==> src/rtl/dlf16_sgnj_sched_if.sv <==
// Handshake bundle for dlf16_sgnj_sched: two issue slots in, one tagged result stream out.
interface dlf16_sgnj_sched_if #(
    parameter int TAG_W = 4
);
    logic             req0_valid;
    logic             req0_ready;
    logic [15:0]      req0_a;
    logic [15:0]      req0_b;
    logic [1:0]       req0_sel;
    logic [TAG_W-1:0] req0_tag;

    logic             req1_valid;
    logic             req1_ready;
    logic [15:0]      req1_a;
    logic [15:0]      req1_b;
    logic [1:0]       req1_sel;
    logic [TAG_W-1:0] req1_tag;

    logic             rsp_valid;
    logic             rsp_ready;
    logic [15:0]      rsp_data;
    logic             rsp_src;
    logic [TAG_W-1:0] rsp_tag;

    modport master (
        output req0_valid, req0_a, req0_b, req0_sel, req0_tag,
        output req1_valid, req1_a, req1_b, req1_sel, req1_tag,
        output rsp_ready,
        input  req0_ready, req1_ready,
        input  rsp_valid, rsp_data, rsp_src, rsp_tag
    );

    modport slave (
        input  req0_valid, req0_a, req0_b, req0_sel, req0_tag,
        input  req1_valid, req1_a, req1_b, req1_sel, req1_tag,
        input  rsp_ready,
        output req0_ready, req1_ready,
        output rsp_valid, rsp_data, rsp_src, rsp_tag
    );
endinterface

==> src/rtl/dlf16_sgnj_sched.sv <==
// Round-robin share of one DLFloat16 sign-manipulation unit between two requesters,
// with a one-deep registered result stage. DLF16_SGNJ_OPCNT_EN enables the saturating op counter.
module dlf16_sgnj_sched #(
    parameter int TAG_W = 4
) (
    input  logic                   clk,
    input  logic                   rst,
    dlf16_sgnj_sched_if.slave      bus,
    output logic                   busy,
    output logic [15:0]            op_count
);

    typedef enum logic [0:0] {
        EMPTY = 1'b0,
        FULL  = 1'b1
    } state_t;

    state_t           state_r;
    state_t           state_nxt_s;
    logic             last_r;
    logic [15:0]      data_r;
    logic             src_r;
    logic [TAG_W-1:0] tag_r;

    logic             can_accept_s;
    logic             gnt0_s;
    logic             gnt1_s;
    logic [15:0]      op_a_s;
    logic [15:0]      op_b_s;
    logic [1:0]       op_sel_s;
    logic [TAG_W-1:0] op_tag_s;

    // Pure sign-bit manipulation; no NaN/zero special cases.
    function automatic logic [15:0] sgnj_op(input logic [15:0] a, input logic [15:0] b,
                                            input logic [1:0] sel);
        logic [15:0] r;
        r = 16'h0000;
        case (sel)
            2'b00:   r = {~a[15], a[14:0]};
            2'b01:   r = {a[15], b[14:0]};
            2'b10:   r = {~a[15], b[14:0]};
            2'b11:   r = {a[15] ^ b[15], b[14:0]};
            default: r = {~a[15], a[14:0]};
        endcase
        return r;
    endfunction

    // Arbitration: a tie goes to the requester not granted last; nothing is accepted during reset.
    always_comb begin
        can_accept_s = (state_r == EMPTY) || bus.rsp_ready;
        gnt0_s       = 1'b0;
        gnt1_s       = 1'b0;
        if (rst || !can_accept_s) begin
            gnt0_s = 1'b0;
            gnt1_s = 1'b0;
        end else if (bus.req0_valid && bus.req1_valid) begin
            gnt0_s = last_r;
            gnt1_s = ~last_r;
        end else begin
            gnt0_s = bus.req0_valid;
            gnt1_s = bus.req1_valid;
        end
    end

    // Operand mux feeding the shared datapath.
    always_comb begin
        op_a_s   = bus.req0_a;
        op_b_s   = bus.req0_b;
        op_sel_s = bus.req0_sel;
        op_tag_s = bus.req0_tag;
        if (gnt1_s) begin
            op_a_s   = bus.req1_a;
            op_b_s   = bus.req1_b;
            op_sel_s = bus.req1_sel;
            op_tag_s = bus.req1_tag;
        end else begin
            op_a_s   = bus.req0_a;
            op_b_s   = bus.req0_b;
            op_sel_s = bus.req0_sel;
            op_tag_s = bus.req0_tag;
        end
    end

    // Result-register occupancy: a grant always (re)fills it, a consume without grant empties it.
    always_comb begin
        state_nxt_s = state_r;
        case (state_r)
            EMPTY: begin
                if (gnt0_s || gnt1_s) begin
                    state_nxt_s = FULL;
                end else begin
                    state_nxt_s = EMPTY;
                end
            end
            FULL: begin
                if (gnt0_s || gnt1_s) begin
                    state_nxt_s = FULL;
                end else if (bus.rsp_ready) begin
                    state_nxt_s = EMPTY;
                end else begin
                    state_nxt_s = FULL;
                end
            end
            default: state_nxt_s = EMPTY;
        endcase
    end

    // State, fairness pointer and result register.
    always_ff @(posedge clk or posedge rst) begin
        if (rst) begin
            state_r <= EMPTY;
            last_r  <= 1'b1;
            data_r  <= 16'h0000;
            src_r   <= 1'b0;
            tag_r   <= {TAG_W{1'b0}};
        end else begin
            state_r <= state_nxt_s;
            if (gnt0_s || gnt1_s) begin
                data_r <= sgnj_op(op_a_s, op_b_s, op_sel_s);
                src_r  <= gnt1_s;
                tag_r  <= op_tag_s;
                last_r <= gnt1_s;
            end
        end
    end

    assign bus.req0_ready = gnt0_s;
    assign bus.req1_ready = gnt1_s;
    assign bus.rsp_valid  = (state_r == FULL);
    assign bus.rsp_data   = data_r;
    assign bus.rsp_src    = src_r;
    assign bus.rsp_tag    = tag_r;
    assign busy           = (state_r == FULL) || bus.req0_valid || bus.req1_valid;

`ifdef DLF16_SGNJ_OPCNT_EN
    logic [15:0] cnt_r;

    // Completed-operation counter, saturating at all-ones.
    always_ff @(posedge clk or posedge rst) begin
        if (rst) begin
            cnt_r <= 16'h0000;
        end else if ((state_r == FULL) && bus.rsp_ready && (cnt_r != 16'hFFFF)) begin
            cnt_r <= cnt_r + 16'h0001;
        end
    end

    assign op_count = cnt_r;
`else
    assign op_count = 16'h0000;
`endif

endmodule

==> src/flat_wrapper.sv <==
// flat-port wrapper written by rule: the top's interface ports become plain ports
module dlf16_sgnj_sched_flat 
#(
    parameter int TAG_W = 4
)
  (clk, rst, busy, op_count, bus_req0_valid, bus_req0_a, bus_req0_b, bus_req0_sel, bus_req0_tag, bus_req1_valid, bus_req1_a, bus_req1_b, bus_req1_sel, bus_req1_tag, bus_rsp_ready, bus_req0_ready, bus_req1_ready, bus_rsp_valid, bus_rsp_data, bus_rsp_src, bus_rsp_tag);
  dlf16_sgnj_sched_if #(.TAG_W(TAG_W)) bus_i ();
  input  logic clk;
  input  logic rst;
  output logic busy;
  output logic [15:0] op_count;
  input wire logic [$bits(bus_i.req0_valid)-1:0] bus_req0_valid;
  input wire logic [$bits(bus_i.req0_a)-1:0] bus_req0_a;
  input wire logic [$bits(bus_i.req0_b)-1:0] bus_req0_b;
  input wire logic [$bits(bus_i.req0_sel)-1:0] bus_req0_sel;
  input wire logic [$bits(bus_i.req0_tag)-1:0] bus_req0_tag;
  input wire logic [$bits(bus_i.req1_valid)-1:0] bus_req1_valid;
  input wire logic [$bits(bus_i.req1_a)-1:0] bus_req1_a;
  input wire logic [$bits(bus_i.req1_b)-1:0] bus_req1_b;
  input wire logic [$bits(bus_i.req1_sel)-1:0] bus_req1_sel;
  input wire logic [$bits(bus_i.req1_tag)-1:0] bus_req1_tag;
  input wire logic [$bits(bus_i.rsp_ready)-1:0] bus_rsp_ready;
  output wire logic [$bits(bus_i.req0_ready)-1:0] bus_req0_ready;
  output wire logic [$bits(bus_i.req1_ready)-1:0] bus_req1_ready;
  output wire logic [$bits(bus_i.rsp_valid)-1:0] bus_rsp_valid;
  output wire logic [$bits(bus_i.rsp_data)-1:0] bus_rsp_data;
  output wire logic [$bits(bus_i.rsp_src)-1:0] bus_rsp_src;
  output wire logic [$bits(bus_i.rsp_tag)-1:0] bus_rsp_tag;
  assign bus_i.req0_valid = bus_req0_valid;
  assign bus_i.req0_a = bus_req0_a;
  assign bus_i.req0_b = bus_req0_b;
  assign bus_i.req0_sel = bus_req0_sel;
  assign bus_i.req0_tag = bus_req0_tag;
  assign bus_i.req1_valid = bus_req1_valid;
  assign bus_i.req1_a = bus_req1_a;
  assign bus_i.req1_b = bus_req1_b;
  assign bus_i.req1_sel = bus_req1_sel;
  assign bus_i.req1_tag = bus_req1_tag;
  assign bus_i.rsp_ready = bus_rsp_ready;
  assign bus_req0_ready = bus_i.req0_ready;
  assign bus_req1_ready = bus_i.req1_ready;
  assign bus_rsp_valid = bus_i.rsp_valid;
  assign bus_rsp_data = bus_i.rsp_data;
  assign bus_rsp_src = bus_i.rsp_src;
  assign bus_rsp_tag = bus_i.rsp_tag;
  dlf16_sgnj_sched #(.TAG_W(TAG_W)) u_core (.clk(clk), .rst(rst), .bus(bus_i), .busy(busy), .op_count(op_count));
endmodule
==> config.mk <==
export PLATFORM = ihp-sg13g2
export DESIGN_NAME = dlf16_sgnj_sched_flat
export DESIGN_NICKNAME = d
export VERILOG_FILES = /design/src/rtl/dlf16_sgnj_sched_if.sv /design/src/rtl/dlf16_sgnj_sched.sv /design/src/flat_wrapper.sv
export SDC_FILE = /design/constraint.sdc
export NUM_CORES = 1
export LEC_CHECK = 0
export BUFFER_PORTS_ARGS = -buffer_cell sg13g2_buf_2
export CAP_MARGIN = 10
export CELL_PAD_IN_SITES_DETAIL_PLACEMENT = 0
export CELL_PAD_IN_SITES_GLOBAL_PLACEMENT = 1
export CORE_AREA = 18 18 119 122
export DETAILED_ROUTE_END_ITERATION = 8
export DIE_AREA = 0 0 137 140
export GPL_ROUTABILITY_DRIVEN = 0
export PLACE_DENSITY = 0.74
export SETUP_SLACK_MARGIN = 0.15
export SYNTH_ARGS = -nofsm -noshare
export SYNTH_HDL_FRONTEND = slang
export SYNTH_SLANG_ARGS = --single-unit
==> constraint.sdc <==
create_clock -name clk -period 1.4 [get_ports clk]
set_input_delay 0.14 -clock clk [delete_from_list [all_inputs] [get_ports clk]]
set_output_delay 0.14 -clock clk [all_outputs]
set_load 0.01 [all_outputs]
Word level (Yosys, flattened, before mapping)
Index checks and enable logic that the tools add are counted.
{"block": "totals", "register_bits": 23, "wordCells": 33}
{"block": "op_classes", "eq_ne": 3, "muxes": 13, "bitwise_logic": 4, "n_reduce_logical": 8}
{"operator": "16-bit case mux with 4 select lines", "count": 1}
{"operator": "16-bit two-way mux", "count": 2}
{"operator": "1-bit two-way mux", "count": 7}
{"operator": "1-bit logical OR", "count": 5}
{"operator": "2-bit equality test, second input constant", "count": 2}
{"operator": "4-bit two-way mux", "count": 1}
{"operator": "1-bit NOT", "count": 3}
{"operator": "2-bit by 1-bit equality test with 1-bit output, second input constant", "count": 1}
{"operator": "2-bit logical NOT", "count": 1}
{"operator": "2-bit two-way mux", "count": 1}
{"operator": "1-bit case mux with 2 select lines", "count": 1}
{"operator": "1-bit logical AND", "count": 1}
{"operator": "1-bit logical NOT", "count": 1}
{"operator": "1-bit bitwise XOR", "count": 1}

Depth between registers and ports, before layout
{"block": "logic_depth", "ltp_word": 8, "ltp_mapped": 7, "ltp_nobuf": 5}

Worst setup path before layout
No wires, ideal clock.
{"block": "synth_timing", "path_type": "input -> register", "startpoint": "in rst", "endpoint": "reg u_core.data_r[1] (netlist: u_core.bus.rsp_data[1])", "setup_time_ps": 129, "t_arrival_ps": 1204, "path_slack_ps": 67, "cell_stages": 6, "n_path_buf": 1, "cell_sequence": "inv_1 > nand4_1 > buf_4 > mux2_2 > mux2_1 > o21ai_1"}
{"block": "synth_between", "elab_chain_len": 5, "elab_cells_between_ends": 12, "cone_classes": "eq/ne: 3; mux: 6; reduce/logical: 3"}
{"item": "start, declared", "line_no": "flat_wrapper.sv:9", "rtl": "input logic rst;"}
{"item": "1-bit logical OR (*)", "line_no": "dlf16_sgnj_sched.sv:53", "rtl": "if (rst || !can_accept_s) begin"}
{"item": "1-bit two-way mux", "line_no": "dlf16_sgnj_sched.sv:53"}
{"item": "2-bit two-way mux", "line_no": "dlf16_sgnj_sched.sv:71", "rtl": "if (gnt1_s) begin"}
{"item": "2-bit equality test (tied with other cells)", "line_no": "dlf16_sgnj_sched.sv:38", "rtl": "case (sel)"}
{"item": "16-bit case mux with 4 select lines", "line_no": "dlf16_sgnj_sched.sv:38"}
{"item": "end signal, assigned", "line_no": "dlf16_sgnj_sched.sv:119", "rtl": "data_r <= sgnj_op(op_a_s, op_b_s, op_sel_s);"}
{"item": "end, declared", "line_no": "dlf16_sgnj_sched.sv:21", "rtl": "logic [15:0] data_r;"}
Every way passes the cells marked *; elsewhere a longest branch is shown, timed or not.
A chain may end at the register's enable or synchronous reset.

Worst setup path in the final report
{"block": "layout_timing", "startpoint": "reg u_core.state_r (netlist: u_core.bus.rsp_valid)", "endpoint": "reg u_core.data_r[0] (netlist: u_core.bus.rsp_data[0])"}
{"block": "layout_between", "elab_chain_len": 8, "elab_cells_between_ends": 15, "cone_classes": "eq/ne: 3; mux: 6; bitwise: 1; reduce/logical: 5"}
{"item": "start, declared", "line_no": "dlf16_sgnj_sched.sv:18", "rtl": "state_t state_r;"}
{"item": "start signal, assigned", "line_no": "dlf16_sgnj_sched.sv:117", "rtl": "state_r <= state_nxt_s;"}
{"item": "1-bit NOT (*)", "line_no": "dlf16_sgnj_sched.sv:50", "rtl": "can_accept_s = (state_r == EMPTY) || bus.rsp_ready;"}
{"item": "1-bit logical OR (*)", "line_no": "dlf16_sgnj_sched.sv:50"}
{"item": "1-bit logical NOT (*)", "line_no": "dlf16_sgnj_sched.sv:53"}
{"item": "1-bit logical OR (*)", "line_no": "dlf16_sgnj_sched.sv:53"}
{"item": "1-bit two-way mux", "line_no": "dlf16_sgnj_sched.sv:53"}
{"item": "2-bit two-way mux", "line_no": "dlf16_sgnj_sched.sv:71"}
{"item": "2-bit equality test (tied with other cells)", "line_no": "dlf16_sgnj_sched.sv:38"}
{"item": "16-bit case mux with 4 select lines", "line_no": "dlf16_sgnj_sched.sv:38"}
Marked as above.

==> flow_metrics.py <==
metrics = {
    "run_status": {
        "outcome": "finished, final reports clean",
    },
    "place": {
        "portBuffers": 105,
        "dpl.hpwl_um": 7532,
        "dpl_cell_area_um2": 3845,
        "place_ws_ns": 0.1944,
        "dpl.cell_count": 314,
    },
    "floorplan": {
        "die_width_um": 137,
        "core.rowCount": 27,
        "initial_core_util": 0.2713,
        "die_h_um": 140,
        "coreArea_um2": 10240,
        "nWellTaps": 0,
        "dieArea_um2": 19180,
        "pin_count": 122,
    },
    "critical_path": {
        "critical-path-max-stage-delay_ns": 0.20,
        "cp.depth": 7,
        "path_cells": "nand2b_1 -> and2_1 -> o21ai_1 -> buf_8 -> buf_1 -> nand2_1 -> o21ai_1",
        "crit_buf_inv": 2,
        "cp_max_fo": 8,
        "crit_arrival_ns": 1.20,
        "start_kind": "register",
        "criticalPathCategory": "reg -> reg",
        "crit_slowest_cell": "dfrbpq_1",
        "critical_path.most_common_cell": "o21ai_1",
        "end_kind": "register",
        "crit_family": "buffers and inverters",
        "worst-r2r-cell-count": 7,
        "crit_required_ns": 1.46,
    },
    "drt": {
        "drtIter0Drc": 95,
        "viasPerCell": 5.213,
        "first_pass_iters": 4,
        "antenna_left": 0,
        "wl_um": 8521,
        "num_vias": 1668,
        "drc": 0,
        "wl_per_cell_um": 26.63,
    },
    "logic_synthesis": {
        "synth_seq_cells": 23,
        "synth_area_leader_cell": "dfrbpq_1",
        "ys_warn_count": 1,
        "synth_cell_types": 21,
        "yosys.area.top_type_share": 0.4056,
        "seq_area_frac_synth": 0.4056,
        "synth.most_common_cell": "o21ai_1",
        "ys_top_cells_by_area": "dfrbpq_1 (41%), mux2_1 (12%), o21ai_1 (12%)",
        "syn_avg_cell_area_um2": 14.10,
        "syn_area_um2": 2778,
        "synth_commonest_cells": "o21ai_1 (37), nand2_1 (31), a21oi_1 (26), buf_1 (26), dfrbpq_1 (23)",
        "synth_cells": 197,
        "yosys_most_used_dff": "dfrbpq_1",
    },
    "timing": {
        "setup_slack_ns": 0.2612,
        "rsz0062_at_grt": "false",
        "fin_crit_sh": 0.8134,
        "setup_viol": 0,
        "drv_fanout": 0,
        "max_slew_margin": 0.8605,
        "min_period_ns": 1.139,
        "drv_slew": 0,
        "hold_viol": 0,
        "skew_ns": 0.005158,
        "worst_pin_slew_ns": 0.3497,
        "tns_ns": 0,
        "fmax_ghz": 0.8781,
    },
    "finish": {
        "area_delta_synth_final_pct": 42.13,
        "layout.cells.non_filler": 320,
        "stdcell_area_um2": 3948,
        "multi_input_area_um2": 1372,
        "drive_gt1_frac": 0.3719,
        "utilization": 0.3856,
        "fillers": 689,
        "fin_nets": 402,
        "register_area_um2": 1127,
        "n_antenna_cell": 0,
    },
    "clock_tree": {
        "numCtsBuffers": 5,
        "cts_tree": "built",
        "insertion_delay_ns": 0.19,
        "clock_path_buffers": 2,
        "h-tree-depth": 2,
        "cts_root_buffer": "buf_4",
        "clkTransAtPathRegs_ns": 0.05,
        "clkSinkCount": 23,
    },
    "run": {
        "drv_cap": 0,
    },
    "power": {
        "sequentialPowerShare": 0.603,
        "p_sw_uw": 391.4,
        "ir_drop_uv": 3453,
        "netSwitchingFraction": 0.2179,
        "clockPowerShare": 0.150,
        "powerDensity_nw_per_um2": 454.9,
        "p_comb_frac": 0.247,
        "internal_power_uw": 1404,
        "leakagePower_uw": 0.4109,
    },
    "hold_path": {
        "worstHoldPathCells": 3,
        "hold_path.class": "in -> reg",
    },
    "global_routing": {
        "antenna_found_initial": 0,
        "grt_remaining_overflow": 0,
        "grt_max_degree": 9,
        "grt_pass1_wl_um": 12150,
        "grt_pass1_vias": 1758,
        "grt_usage": 0.05789,
    },
}
-- metal layers --
| layer | track usage | wire, µm | vias up |
|---|---|---|---|
| Metal5 | 0 | 0 | - |
| Metal4 | 0 | 105 | 0 |
| Metal3 | 0.08090 | 3381 | 23 |
| Metal2 | 0.1624 | 5034 | 737 |
| Metal1 | - | - | 908 |
-- final timing paths --
path	start	end	slack, ns
max	u_core.bus.rsp_valid	u_core.bus.rsp_data[0]	0.26
min	bus_req0_tag[3]	u_core.bus.rsp_tag[3]	0.17
max reg2reg	u_core.bus.rsp_valid	u_core.bus.rsp_data[0]	0.26
min reg2reg	u_core.bus.rsp_tag[3]	u_core.bus.rsp_tag[3]	0.29
max in group asynchronous	rst	u_core.bus.rsp_data[3]	0.77
min in group asynchronous	rst	u_core.bus.rsp_data[15]	0.20
-- power groups by stage --
stage / clock, µW / combinational [µW] / sequential (µW)
floorplan: 0 / 193 / 1110
global placement: 0 / 442 / 1090
detailed placement: 0 / 445 / 1090
CTS: 273 / 447 / 1090
global route: 299 / 493 / 1090
finish: 269 / 444 / 1080
-- kinds of logic after synthesis --
logic type | after synthesis | share of synthesized area
AO/OA/AOI/OAI | 68 | 0.2266
XOR/XNOR | 2 | 0.01045
buffers and inverters | 39 | 0.09798
flip-flops | 23 | 0.4056
multiplexers | 20 | 0.1313
other | 1 | 0.002613
AND/OR/NAND/NOR | 44 | 0.1254
-- layout make-up --
type	count	area share
Clock buffer	5	0.01838
Clock inverter	1	0.001379
Inverter	11	0.01608
Multi-Input combinational cell	134	0.3474
Sequential cell	23	0.2854
Tie cell	16	0.02941
Timing Repair Buffer	130	0.3019
-- worst min-delay path, delay by kind of cell --
family	cells	cell delay (ns)
buf+inv	1	0.06
compound gates	2	0.14
-- stage by stage --
stage	hold WS (ns)	power, µW
detailed placement	0.2777	1540
floorplan	0.2872	1304
global placement	0.2730	1535
CTS	0.1672	1806
finish	0.1725	1796
global route	0.1728	1886
-- flip-flops by register name (all words and copies together), names as in the netlist --
| name | flops |
|---|---|
| u_core.last_r | 1 |
| u_core.bus.rsp_data | 16 |
| u_core.bus.rsp_src | 1 |
| u_core.bus.rsp_valid | 1 |
| u_core.bus.rsp_tag | 4 |
-- repair_timing --
item | 4_1_cts | 5_1_grt
setup buffers | 0 | 0
setup endpoints to repair | 1 | 1
cloned | 0 | 0
gates resized for setup | 1 | 4
hold buffers | 0 | 0
-- placed cells by master, fill, tap and decap left out --
cell	synthesis	layout
nand2b_1	6	6
a21o_1	2	2
nand3_1	1	1
inv_2	0	2
or3_1	1	1
nand2_1	31	31
a22oi_1	3	3
xor2_1	2	2
buf_2	1	106
buf_1	26	20
dfrbpq_1	23	23
nor2_2	1	1
buf_4	1	6
nand4_1	1	1
mux2_1	19	19
o21ai_1	37	37
and2_1	2	2
inv_1	11	10
a21oi_1	26	26
buf_8	0	3
nor2_1	1	1
mux2_2	1	1
tielo	1	16
No activity file was read; power rests on OpenSTA's default activity.
